===== config.mk =====
export PLATFORM = asap7
export DESIGN_NAME = picc_tx_scheduler
export DESIGN_NICKNAME = d
export VERILOG_FILES = /design/src/rtl/picc_tx_scheduler.sv
export SDC_FILE = /design/constraint.sdc
export NUM_CORES = 1
export LEC_CHECK = 0
export BUFFER_PORTS_ARGS = -buffer_cell BUFx2_ASAP7_75t_R
export CAP_MARGIN = 0
export CELL_PAD_IN_SITES_DETAIL_PLACEMENT = 1
export CELL_PAD_IN_SITES_GLOBAL_PLACEMENT = 1
export CORE_ASPECT_RATIO = 2
export CORE_MARGIN = 1
export CORE_UTILIZATION = 46
export CORNER = BC
export CTS_BUF_LIST = BUFx2_ASAP7_75t_R BUFx4_ASAP7_75t_R BUFx8_ASAP7_75t_R
export DETAILED_ROUTE_END_ITERATION = 8
export PLACE_DENSITY_LB_ADDON = 0.15
export SLEW_MARGIN = 10
export SYNTH_ARGS = -nofsm -noshare
export SYNTH_HDL_FRONTEND = slang
export SYNTH_SLANG_ARGS = --single-unit

===== constraint.sdc =====
# times in ps, capacitances in fF
create_clock -name s00_axis_aclk -period 190 [get_ports s00_axis_aclk]
set_input_delay 57 -clock s00_axis_aclk [delete_from_list [all_inputs] [get_ports s00_axis_aclk]]
set_output_delay 57 -clock s00_axis_aclk [all_outputs]
set_load 1 [all_outputs]

===== src/rtl/picc_tx_scheduler.sv =====
// Frame scheduler for a PICC transmitter: assembles up to 5 stream bytes per frame,
// buffers one pending frame, then triggers the transmitter and enforces done-timeout and guard time.
//
//  state     | meaning
//  IDLE      | waiting for a pending frame; loads transmit registers
//  TRIG      | issuing the one-cycle trigger once the transmitter is not busy
//  WAIT_DONE | waiting for done pulse or timeout
//  GUARD     | idle gap between frames, done pulses ignored
module picc_tx_scheduler #(
    parameter int GUARD_CYCLES   = 1024,
    parameter int TIMEOUT_CYCLES = 1048576
) (
    input  logic        s00_axis_aclk,
    input  logic        s00_axis_aresetn,
    input  logic        s00_axis_tvalid,
    input  logic [7:0]  s00_axis_tdata,
    input  logic        s00_axis_tlast,
    output logic        s00_axis_tready,
    output logic [39:0] picc_data_out,
    output logic [2:0]  picc_num_bytes_out,
    output logic        picc_trigger_out,
    input  logic        picc_busy_in,
    input  logic        picc_done_in,
    output logic        tx_active,
    output logic [15:0] frames_sent,
    output logic        err_overlen,
    output logic        err_timeout,
    input  logic        err_clear
);

    localparam int GW = $clog2(GUARD_CYCLES + 1);
    localparam int TW = $clog2(TIMEOUT_CYCLES + 1);
    localparam logic [GW-1:0] GUARD_LOAD   = GW'(GUARD_CYCLES - 1);
    localparam logic [TW-1:0] TIMEOUT_LOAD = TW'(TIMEOUT_CYCLES - 1);

    typedef enum logic [1:0] {IDLE, TRIG, WAIT_DONE, GUARD} state_t;
    state_t state, state_next;

    logic          ready_en;
    logic          asm_full;
    logic          asm_drop;
    logic [39:0]   asm_data;
    logic [2:0]    asm_cnt;
    logic          pend_valid;
    logic [39:0]   pend_data;
    logic [2:0]    pend_num;
    logic [TW-1:0] tmo_cnt;
    logic [GW-1:0] grd_cnt;
    logic          beat;
    logic          move;
    logic          overlen_hit;
    logic          load_tx;
    logic          fire;
    logic          done_ok;
    logic          tmo_hit;

    // ready_en holds tready low until the first edge after reset release
    assign s00_axis_tready  = ready_en & ~asm_full;
    assign beat             = s00_axis_tvalid & s00_axis_tready;
    assign move             = asm_full & ~pend_valid;
    assign overlen_hit      = beat & ~asm_drop & (asm_cnt == 3'd5);
    assign picc_trigger_out = fire;
    assign tx_active        = (state != IDLE);

    always_ff @(posedge s00_axis_aclk or negedge s00_axis_aresetn) begin
        if (!s00_axis_aresetn) begin
            ready_en <= 1'b0;
            asm_full <= 1'b0;
            asm_drop <= 1'b0;
            asm_data <= '0;
            asm_cnt  <= '0;
        end else begin
            ready_en <= 1'b1;
            if (move) begin
                asm_full <= 1'b0;
                asm_data <= '0;
                asm_cnt  <= '0;
            end else if (beat) begin
                if (asm_drop) begin
                    if (s00_axis_tlast) asm_drop <= 1'b0;
                end else if (asm_cnt == 3'd5) begin
                    asm_data <= '0;
                    asm_cnt  <= '0;
                    asm_drop <= ~s00_axis_tlast;
                end else begin
                    for (int k = 0; k < 5; k++) begin
                        if (asm_cnt == 3'(k)) asm_data[8*k +: 8] <= s00_axis_tdata;
                    end
                    asm_cnt <= asm_cnt + 3'd1;
                    if (s00_axis_tlast) asm_full <= 1'b1;
                end
            end
        end
    end

    always_ff @(posedge s00_axis_aclk or negedge s00_axis_aresetn) begin
        if (!s00_axis_aresetn) begin
            pend_valid <= 1'b0;
            pend_data  <= '0;
            pend_num   <= '0;
        end else if (move) begin
            pend_valid <= 1'b1;
            pend_data  <= asm_data;
            pend_num   <= asm_cnt;
        end else if (load_tx) begin
            pend_valid <= 1'b0;
        end
    end

    always_ff @(posedge s00_axis_aclk or negedge s00_axis_aresetn) begin
        if (!s00_axis_aresetn) state <= IDLE;
        else                   state <= state_next;
    end

    always_comb begin
        state_next = state;
        load_tx    = 1'b0;
        fire       = 1'b0;
        done_ok    = 1'b0;
        tmo_hit    = 1'b0;
        case (state)
            IDLE: begin
                if (pend_valid) begin
                    load_tx    = 1'b1;
                    state_next = TRIG;
                end
            end
            TRIG: begin
                if (!picc_busy_in) begin
                    fire       = 1'b1;
                    state_next = WAIT_DONE;
                end
            end
            WAIT_DONE: begin
                if (picc_done_in) begin
                    done_ok    = 1'b1;
                    state_next = GUARD;
                end else if (tmo_cnt == '0) begin
                    tmo_hit    = 1'b1;
                    state_next = GUARD;
                end
            end
            GUARD: begin
                if (grd_cnt == '0) state_next = IDLE;
            end
            default: state_next = IDLE;
        endcase
    end

    always_ff @(posedge s00_axis_aclk or negedge s00_axis_aresetn) begin
        if (!s00_axis_aresetn) begin
            tmo_cnt            <= '0;
            grd_cnt            <= '0;
            picc_data_out      <= '0;
            picc_num_bytes_out <= '0;
            frames_sent        <= '0;
            err_overlen        <= 1'b0;
            err_timeout        <= 1'b0;
        end else begin
            if (fire)
                tmo_cnt <= TIMEOUT_LOAD;
            else if (state == WAIT_DONE && tmo_cnt != '0)
                tmo_cnt <= tmo_cnt - TW'(1);

            if (done_ok || tmo_hit)
                grd_cnt <= GUARD_LOAD;
            else if (state == GUARD && grd_cnt != '0)
                grd_cnt <= grd_cnt - GW'(1);

            if (load_tx) begin
                picc_data_out      <= pend_data;
                picc_num_bytes_out <= pend_num;
            end

            if (done_ok) frames_sent <= frames_sent + 16'd1;

            // a set in the same cycle as a clear wins
            err_overlen <= overlen_hit | (err_overlen & ~err_clear);
            err_timeout <= tmo_hit     | (err_timeout & ~err_clear);
        end
    end

endmodule


==> results of run 1 <==
## power breakdown
| group | switching, uW | leakage, uW | internal (uW) |
|---|---|---|---|
| logic | 735 | 0.0603 | 908 |
| registers | 343 | 0.0211 | 1920 |
| clock network | 559 | 0.00399 | 538 |
| total | 1640 | 0.0855 | 3360 |
## what timing repair did
item / 4_1_cts / 5_1_grt
setup buffers: 24 / 8
resized for setup: 27 / 13
pin swaps: 10 / 12
hold endpoints to repair: 0 / 0
setup endpoints to repair: 78 / 72
gates cloned: 2 / 1
## path summary, 6_finish.rpt
path / startpoint / endpoint / cells past startpoint
worst max-delay path: state[0]$_DFFE_PN0P_ / picc_trigger_out / 4
worst min-delay path: s00_axis_aresetn / tmo_cnt[16]$_DFFE_PN0P_ / 1
worst max register to register: state[1]$_DFFE_PN0P_ / frames_sent[10]$_DFFE_PN0P_ / 5
worst min register to register: err_overlen$_DFF_PN0_ / err_overlen$_DFF_PN0_ / 1
max in group asynchronous: s00_axis_aresetn / pend_data[27]$_DFFE_PN0P_ / 2
min in group s00_axis_aclk: err_clear / err_timeout$_DFF_PN0_ / 2
## critical path, cell delays in order (launching register included)
cell and delay, ps:
DFFASRHQNx1_ASAP7_75t_R 47, BUFx6f_ASAP7_75t_R 18, OR3x1_ASAP7_75t_R 22, INVx1_ASAP7_75t_R 11, BUFx3_ASAP7_75t_R 14
## synth_stat cells (9+ instances only)
cell | instances | area (sq um)
BUFx2_ASAP7_75t_R | 36 | 2.62
AO21x1_ASAP7_75t_R | 51 | 4.46
NAND2x1_ASAP7_75t_R | 92 | 8.05
NOR2x1_ASAP7_75t_R | 33 | 2.89
OR3x1_ASAP7_75t_R | 14 | 1.22
AND4x1_ASAP7_75t_R | 15 | 1.53
AND3x1_ASAP7_75t_R | 55 | 4.81
OA21x2_ASAP7_75t_R | 75 | 7.65
DFFASRHQNx1_ASAP7_75t_R | 185 | 70.1
XNOR2x2_ASAP7_75t_R | 19 | 3.05
AND5x1_ASAP7_75t_R | 17 | 1.98
OAI21x1_ASAP7_75t_R | 9 | 1.05
INVx1_ASAP7_75t_R | 102 | 4.46
AND2x2_ASAP7_75t_R | 17 | 1.49
AOI21x1_ASAP7_75t_R | 27 | 3.15
XOR2x2_ASAP7_75t_R | 10 | 1.60
## state kept, by name (all words and copies together), names as in the netlist
signal / cells
asm_drop: 1
err_timeout: 1
tmo_cnt: 21
picc_num_bytes_out: 3
pend_valid: 1
pend_data: 40
asm_cnt: 3
grd_cnt: 11
pend_num: 3
frames_sent: 16
picc_data_out: 40
err_overlen: 1
state: 2
ready_en: 1
asm_full: 1
asm_data: 40
## metal layers
metal  GRT usage  share of wire  up-vias
M7             0              0        -
M6             0              0        0
M5        0.0231          0.020        0
M4        0.0212          0.058       40
M3         0.191           0.54      305
M2         0.192           0.38     4675
M1             -              -     3158
## cell families after synthesis
family | count (synthesis)
xor gates and xnor gates | 33
AOI/OAI and AO/OA | 172
and+or+nand+nor | 264
other | 1
buffers and inverters | 145
DFF | 185
## final cells by class
| cell class | instances | area (sq um) |
|---|---|---|
| inverters | 103 | 4.68 |
| clock buffers | 21 | 3.67 |
| repair buffers | 193 | 17.8 |
| clock inverters | 11 | 1.44 |
| tie cells | 186 | 8.14 |
| flip-flops and latches | 185 | 70.1 |
| multi-input cells | 470 | 49.4 |
| fillers | 1919 | 109 |
| well taps | 172 | 5.02 |
## stage by stage
step / TNS [ps] / setup slack [ps] / hold slack, ps / total power, uW
final: -166 / -32.7 / 12.4 / 5000
after detailed placement: -240 / -26.7 / 38.0 / 3800
after global placement: -207 / -24.2 / 37.5 / 3770
after floorplan: -52.1 / -7.33 / 36.0 / 3410
after global routing: -322 / -38.0 / 10.5 / 5170
after CTS: -102 / -32.7 / 12.5 / 5000
==> run_results.csv, run 1 <==
group,metric,value,unit
run_status,status,"complete, but fails checks",
run_status,violations,"negative setup slack",
floorplan,count_of_pins_on_the_block_boundary,79,
worst_setup_path,worst_setup_path_start_kind,"flip-flop",
yosys,synth_area,126,sq um
timing,worst_clock_skew,5.33,ps
placement,dpl.cell_count,1275,
worst_setup_path,timing.critical_path.arrival,166,ps
yosys,synth_ff_type,"DFFASRHQNx1_ASAP7_75t_R",
floorplan,core,270,sq um
layout,design.final.nets,1171,
layout,leading_cell_types_in_the_layout_fill_and_taps_excluded,"186 x TIEHIx1_ASAP7_75t_R, 185 x DFFASRHQNx1_ASAP7_75t_R, 99 x BUFx3_ASAP7_75t_R, 91 x INVx1_ASAP7_75t_R, 91 x NAND2x1_ASAP7_75t_R",
worst_setup_path,setup.worst_path.end_class,"output port",
timing,max_slew.worst_pin.slew,59.3,ps
timing,timing.final.ws_setup,-32.7,ps
route,wirelength_m2,921,um
route,final_antenna_net_count,0,
route,drt_wl_total,2430,um
floorplan,die_y,25.4,um
placement,portBuffers,78,
timing,unrepaired_setup_endpoints_after_global_routing,"yes",
route,detailroute.via_count,8178,
route,first_pass_iters,3,
floorplan,design.die.area,347,sq um
clock_tree,clkSinkCount,185,
route,m4_wirelength,141,um
layout,syn_to_layout_area_delta,27.5,%
yosys,synth-compound-area-share,0.143,
yosys,synth.yosys.seq_area_share,0.558,
yosys,yosys.area_share.adder,0,
run,cap_violations,0,
worst_setup_path,reg2reg_setup_slack,-15,ps
clock_tree,clk-insertion-delay-late,52,ps
layout,n_antenna_cell,0,
layout,finish.utilization,0.594,
route,dr.first_iter.drc_count,179,
yosys,largest_family_of_logic_cells_by_synthesized_area,"simple AND/OR/NAND/NOR gates",
pwr,leakagePower,0.0855,uW
timing,timing_hold_violations_final,0,
worst_setup_path,criticalPathCategory,"reg -> out",
timing,timing.final.max_slew_violations,0,
yosys,post_synth_inst_count,800,
route,remaining_routing_drc_violations,0,
clock_tree,cts-hold-fix-buffers,0,
yosys,async_flop_share,1.00,
worst_hold_path,min-delay-path-class,"in -> async",
floorplan,placementRows,86,
clock_tree,ctsRootBufferMaster,"BUFx8_ASAP7_75t_R",
timing,final.min_clock_period,223,ps
layout,share_of_layout_cells_above_drive_strength_1,0.328,
worst_setup_path,worstPathMaxFanout,4,
floorplan,chipWidth,13.7,um
yosys,synth.ff_latch_count,185,
clock_tree,cts-buffers-inserted,17,
placement,routabilityCongestion,0.533,
yosys,mean_instance_size_in_the_synthesized_netlist,0.157,sq um
floorplan,start_util,0.466,
yosys,synth_cell_types,36,
yosys,post_synth_xor_area_fraction,0.0426,
timing,period_share,1.17,
route,m3_routed_wl,1310,um
grt,grt_start_max_net_pins,42,
placement,dpl.hpwl,1750,um
layout,postLayoutCellArea,160,sq um
grt,grt_usage,0.0877,
route,vias_per_cell,6.10,
layout,final_non_filler_cells,1341,
timing,worst_slew_margin_rel,0.815,
timing,finalSetupViolCount,19,
route,wire_per_inst,1.81,um
timing,peak_freq,4490,MHz
clock_tree,cts_tree,"done",
pwr,power.density,31200,nW/um^2
worst_setup_path,required,133,ps
layout,layout.cells.most_common,"TIEHIx1_ASAP7_75t_R",
grt,grt_pass1_wl,3960,um
clock_tree,cts.path.max_buffers,2,
grt,grt_remaining_overflow,0,
grt,via_count_of_the_first_global_routing_pass,7926,
clock_tree,register_clock_pin_slew_on_the_reported_worst_setup_and_hold_paths,15,ps
yosys,synth-warning-count,1,
clock_tree,htree_levels,4,
pwr,vdd.ir_drop.worst,9.27,mV
placement,placement.cell_area,150,sq um
yosys,post_synth_and_or_nand_nor_area_fraction,0.195,
Note: power is estimated with default switching activity, not from simulation.
==> run 2, diff against run 1 <==
--- a/config.mk
+++ b/config.mk
@@ -15,6 +15,7 @@
 export CORNER = BC
 export CTS_BUF_LIST = BUFx2_ASAP7_75t_R BUFx4_ASAP7_75t_R BUFx8_ASAP7_75t_R
 export DETAILED_ROUTE_END_ITERATION = 8
+export MAX_ROUTING_LAYER = M5
 export PLACE_DENSITY_LB_ADDON = 0.15
 export SLEW_MARGIN = 10
 export SYNTH_ARGS = -nofsm -noshare
==> run 2 against run 1 <==
Compared with the run above:
- the flow still finishes with violations (negative setup slack)
- die area stayed put
- largest cell class unchanged
- register-to-register slack gained 5 ps
- highest routed layer unchanged
- maximum frequency rose by 1.7%
- critical path depth did not move
- final area is 1.7% higher
==> run_results.csv, run 2 (same netlist as run 1, synthesis figures left out) <==
group,metric,value,unit
run_status,status,"complete, but fails checks",
run_status,violations,"negative setup slack",
route,drt_wl_total,2500,um
timing,final.min_clock_period,219,ps
timing,timing_hold_violations_final,0,
clock_tree,cts-buffers-inserted,17,
timing,period_share,1.15,
timing,worst_slew_margin_rel,0.733,
layout,leading_cell_types_in_the_layout_fill_and_taps_excluded,"186 x TIEHIx1_ASAP7_75t_R, 185 x DFFASRHQNx1_ASAP7_75t_R, 96 x BUFx3_ASAP7_75t_R, 91 x INVx1_ASAP7_75t_R, 77 x NAND2x1_ASAP7_75t_R",
timing,unrepaired_setup_endpoints_after_global_routing,"yes",
timing,peak_freq,4570,MHz
timing,max_slew.worst_pin.slew,85.6,ps
worst_hold_path,min-delay-path-class,"in -> async",
floorplan,start_util,0.466,
route,vias_per_cell,6.07,
layout,reg_top3,"asm_data (40), pend_data (40), picc_data_out (40)",
floorplan,design.die.area,347,sq um
placement,routabilityCongestion,0.551,
worst_setup_path,timing.critical_path.arrival,162,ps
timing,timing.final.max_slew_violations,0,
floorplan,core,270,sq um
route,detailroute.via_count,8203,
clock_tree,clk-insertion-delay-late,51,ps
timing,timing.final.ws_setup,-29.1,ps
route,wire_per_inst,1.85,um
layout,finish.utilization,0.604,
layout,layout.cells.most_common,"TIEHIx1_ASAP7_75t_R",
clock_tree,clkSinkCount,185,
worst_setup_path,reg2reg_setup_slack,-10,ps
floorplan,die_y,25.4,um
pwr,leakagePower,0.0890,uW
layout,share_of_layout_cells_above_drive_strength_1,0.349,
clock_tree,register_clock_pin_slew_on_the_reported_worst_setup_and_hold_paths,15,ps
route,final_antenna_net_count,0,
layout,postLayoutCellArea,163,sq um
layout,final_non_filler_cells,1351,
worst_setup_path,worstPathMaxFanout,4,
grt,grt_usage,0.114,
worst_setup_path,required,133,ps
clock_tree,htree_levels,4,
route,dr.first_iter.drc_count,213,
worst_setup_path,crit-reg2reg-capture,"frames_sent[10]$_DFFE_PN0P_",
grt,grt_start_max_net_pins,52,
layout,n_antenna_cell,0,
floorplan,chipWidth,13.7,um
pwr,vdd.ir_drop.worst,7.99,mV
route,first_pass_iters,4,
floorplan,count_of_pins_on_the_block_boundary,79,
route,remaining_routing_drc_violations,0,
clock_tree,cts-hold-fix-buffers,0,
clock_tree,cts.path.max_buffers,2,
clock_tree,ctsRootBufferMaster,"BUFx8_ASAP7_75t_R",
placement,placement.cell_area,149,sq um
grt,grt_remaining_overflow,0,
worst_setup_path,worst_setup_path_start_kind,"flip-flop",
grt,via_count_of_the_first_global_routing_pass,7973,
timing,setup-tns-final,-248,ps
clock_tree,cts_tree,"done",
placement,dpl.hpwl,1760,um
worst_setup_path,crit_start,"state[0]$_DFFE_PN0P_",
run,cap_violations,0,
placement,portBuffers,78,
placement,dpl.cell_count,1267,
floorplan,placementRows,86,
worst_setup_path,setup.worst_path.end_class,"output port",
worst_setup_path,r2r_start,"state[0]$_DFFE_PN0P_",
worst_setup_path,criticalPathCategory,"reg -> out",
timing,finalSetupViolCount,35,
placement,post-place-ws,-20.7,ps
timing,worst_clock_skew,5.33,ps
layout,syn_to_layout_area_delta,29.7,%
layout,filler_cell_count,1903,
grt,grt_pass1_wl,3970,um
pwr,power.density,30700,nW/um^2
layout,design.final.nets,1181,
worst_setup_path,ff2ff_path_depth,6,
## run 2: changes by cell type in the layout (fill, tap and decap cells not counted), sizes merged
| cell | before | now |
|---|---|---|
| BUF | 214 | 222 |
| INV | 112 | 114 |
| NAND3 | 6 | 5 |
| NOR2 | 33 | 34 |
## run 2: area by class of cell
class                   instances  area [sq um]  area share
inverters                     103          4.69      0.0288
repair buffers                203          19.6       0.120
tie cells                     186          8.14      0.0499
well taps                     172          5.02      0.0308
clock buffers                  19          3.22      0.0198
flip-flops and latches        185          70.1       0.430
clock inverters                13          1.57     0.00966
multi-input cells             470          50.6       0.310
## run 2: repair_timing
| item | CTS | global route |
|---|---|---|
| setup endpoints to repair | 67 | 86 |
| cloned | 1 | 5 |
| resized for setup | 31 | 58 |
| pin swaps | 14 | 17 |
| endpoints found under the hold margin | 0 | 0 |
| setup buffers | 20 | 27 |
## run 2: report_power, final
part / total, uW / internal, uW / switching [uW]
clock network: 1030 / 478 / 557
logic: 1680 / 934 / 751
registers: 2280 / 1920 / 365
total: 5000 / 3330 / 1670
## run 2: stage by stage
stage | power (uW) | hold slack, ps
detailed placement | 3790 | 39.0
CTS | 4940 | 9.81
floorplan | 3410 | 36.0
finish | 5000 | 12.8
global placement | 3760 | 37.5
global route | 5170 | 10.3
## run 2: routing by layer
layer	wire length (um)	global-route usage	up-vias	share of wire
M5	45	0.0240	0	0.018
M4	108	0.0189	40	0.043
M6	0	-	0	0
M1	-	-	3174	-
M3	1370	0.193	279	0.55
M2	975	0.191	4710	0.39
M7	0	-	-	0
## run 2: worst max-delay path: stages, from the launching register on
cell and delay (ps):
DFFASRHQNx1_ASAP7_75t_R 47, BUFx6f_ASAP7_75t_R 17, OR3x1_ASAP7_75t_R 21, INVx1_ASAP7_75t_R 11, BUFx3_ASAP7_75t_R 14
## run 2: worst max path at each step
stage	end	depth (start not counted)
global placement	frames_sent[15]$_DFFE_PN0P_	6
CTS	picc_trigger_out	4
floorplan	frames_sent[10]$_DFFE_PN0P_	5
global route	picc_trigger_out	4
detailed placement	frames_sent[15]$_DFFE_PN0P_	6
finish	picc_trigger_out	4
==> run 3, diff against run 2 <==
--- a/config.mk
+++ b/config.mk
@@ -10,7 +10,7 @@
 export CELL_PAD_IN_SITES_DETAIL_PLACEMENT = 1
 export CELL_PAD_IN_SITES_GLOBAL_PLACEMENT = 1
 export CORE_ASPECT_RATIO = 2
-export CORE_MARGIN = 1
+export CORE_MARGIN = 0.5
 export CORE_UTILIZATION = 46
 export CORNER = BC
 export CTS_BUF_LIST = BUFx2_ASAP7_75t_R BUFx4_ASAP7_75t_R BUFx8_ASAP7_75t_R
==> run 3 against run 2 <==
Compared with the run above:
- the run still ends with negative setup slack unresolved
- cell count is 0.52% lower
- final area is 2.1% lower
- sequential share of layout area is 0.94 points higher
- highest routed layer unchanged
- critical path type unchanged
- critical endpoint unchanged
==> run_results.csv, run 3 (same netlist as run 1, synthesis figures left out) <==
group,metric,value,unit
run_status,status,"complete, but fails checks",
run_status,violations,"negative setup slack",
route,highest_layer,"M5",
route,dr.first_iter.drc_count,154,
floorplan,count_of_pins_on_the_block_boundary,79,
worst_setup_path,criticalPathCategory,"reg -> out",
clock_tree,cts-buffers-inserted,17,
timing,timing.final.max_slew_violations,0,
route,vias_per_cell,6.11,
route,detailroute.via_count,8211,
route,remaining_routing_drc_violations,0,
grt,grt_remaining_overflow,0,
pwr,power.density,30900,nW/um^2
route,wirelength_m2,904,um
run,cap_violations,0,
layout,layout.cells.most_common,"TIEHIx1_ASAP7_75t_R",
worst_setup_path,timing.critical_path.arrival,163,ps
worst_setup_path,critPathTopFamily,"flip-flops",
timing,max_slew.worst_pin.slew,81.3,ps
layout,reg_top3,"asm_data (40), pend_data (40), picc_data_out (40)",
timing,setup-tns-final,-105,ps
placement,portBuffers,78,
clock_tree,ctsRootBufferMaster,"BUFx8_ASAP7_75t_R",
placement,dpl.hpwl,1730,um
pwr,vdd.ir_drop.worst,8.67,mV
layout,syn_to_layout_area_delta,26.9,%
route,drt_wl_total,2380,um
worst_setup_path,critical_path_buf_inv_count,3,
worst_setup_path,critical_path.cell_chain,"BUFx6f, OR3x1, INVx1, BUFx3",
clock_tree,cts_tree,"done",
clock_tree,htree_levels,4,
layout,design.final.nets,1174,
grt,via_count_of_the_first_global_routing_pass,8101,
timing,peak_freq,4550,MHz
layout,leading_cell_types_in_the_layout_fill_and_taps_excluded,"186 x TIEHIx1_ASAP7_75t_R, 185 x DFFASRHQNx1_ASAP7_75t_R, 105 x BUFx3_ASAP7_75t_R, 91 x NAND2x1_ASAP7_75t_R, 89 x INVx1_ASAP7_75t_R",
timing,worst_clock_skew,5.42,ps
layout,n_antenna_cell,0,
clock_tree,clk-insertion-delay-late,51,ps
worst_setup_path,worst_setup_path_start_kind,"flip-flop",
floorplan,start_util,0.466,
timing,worst_slew_margin_rel,0.746,
timing,period_share,1.16,
route,m4_wirelength,125,um
placement,routabilityCongestion,0.550,
worst_setup_path,cp_slowest_stage_delay,47,ps
pwr,leakagePower,0.0837,uW
clock_tree,clkSinkCount,185,
worst_hold_path,min-delay-path-class,"in -> async",
clock_tree,register_clock_pin_slew_on_the_reported_worst_setup_and_hold_paths,14,ps
floorplan,placementRows,86,
timing,timing.final.ws_setup,-29.9,ps
clock_tree,cts-hold-fix-buffers,0,
route,final_antenna_net_count,0,
timing,final.min_clock_period,220,ps
route,first_pass_iters,4,
worst_setup_path,crit_slowest_cell,"DFFASRHQNx1_ASAP7_75t_R",
route,wire_per_inst,1.77,um
floorplan,die_y,24.4,um
worst_setup_path,setup.worst_path.end_class,"output port",
placement,placement.cell_area,150,sq um
floorplan,chipWidth,12.7,um
worst_setup_path,required,133,ps
grt,grt_usage,0.130,
grt,grt_start_max_net_pins,42,
layout,share_of_layout_cells_above_drive_strength_1,0.330,
grt,grt_pass1_wl,3950,um
worst_setup_path,worstPathMaxFanout,4,
floorplan,core,270,sq um
layout,filler_cell_count,1951,
route,m3_routed_wl,1310,um
layout,postLayoutCellArea,159,sq um
timing,unrepaired_setup_endpoints_after_global_routing,"yes",
timing,finalSetupViolCount,10,
floorplan,design.die.area,309,sq um
timing,timing_hold_violations_final,0,
clock_tree,cts.path.max_buffers,2,
run 3: per-stage QoR:
stage                      util  hold slack, ps  setup WS [ps]  std cells  total power [uW]
after floorplan               -            36.0          -7.33        985              3410
after global placement    0.557            37.9          -19.0       1278              3770
after detailed placement  0.557            39.1          -21.6       1278              3800
after CTS                 0.582            10.6          -32.3       1328              4880
after global routing      0.591            7.87          -38.4       1344              5100
final                     0.591            13.0          -29.9       1344              4920
run 3: final cells by class:
type,count,area [sq um],share of cell area
flip-flops and latches,185,70.1,0.440
multi-input cells,470,49.4,0.310
repair buffers,196,17.5,0.109
tie cells,186,8.14,0.0510
well taps,172,5.02,0.0315
inverters,103,4.71,0.0295
clock buffers,17,2.97,0.0187
clock inverters,15,1.62,0.0101
run 3: per-layer routing:
layer | vias up | GRT usage
M1 | 3162 | -
M2 | 4726 | 0.216
M3 | 282 | 0.218
M4 | 41 | 0.0253
M5 | 0 | 0.0249
M6 | 0 | -
M7 | - | -
run 3: path summary, 6_finish.rpt:
path | startpoint | endpoint | slack (ps) | cells after the start
max | state[0]$_DFFE_PN0P_ | picc_trigger_out | -30 | 4
min | s00_axis_aresetn | tmo_cnt[10]$_DFFE_PN0P_ | 13 | 1
max reg2reg | state[1]$_DFFE_PN0P_ | frames_sent[10]$_DFFE_PN0P_ | -9 | 5
min reg2reg | err_timeout$_DFF_PN0_ | err_timeout$_DFF_PN0_ | 39 | 1
max in group asynchronous | s00_axis_aresetn | picc_data_out[17]$_DFFE_PN0P_ | 115 | 2
min in group s00_axis_aclk | err_clear | err_overlen$_DFF_PN0_ | 19 | 2
run 3: where the power goes:
part	internal (uW)	switching (uW)	leakage, uW
registers	1920	339	0.0211
clock network	447	551	0.00344
logic	926	744	0.0591
total	3290	1630	0.0837
run 3: worst reg2reg max path, delay by kind of cell (launching register included):
| kind | cells | stage delay (ps) |
|---|---|---|
| AND/OR/NAND/NOR | 3 | 106 |
| flip-flops | 1 | 50 |
| buffers and inverters | 1 | 19 |
| XOR/XNOR | 1 | 9 |
run 3: timing repair:
action                     4_1_cts  5_1_grt
resized for setup               18       17
setup endpoints to repair       49       85
pin swaps                        7        9
setup buffers                   18       15
gates cloned                     0        1
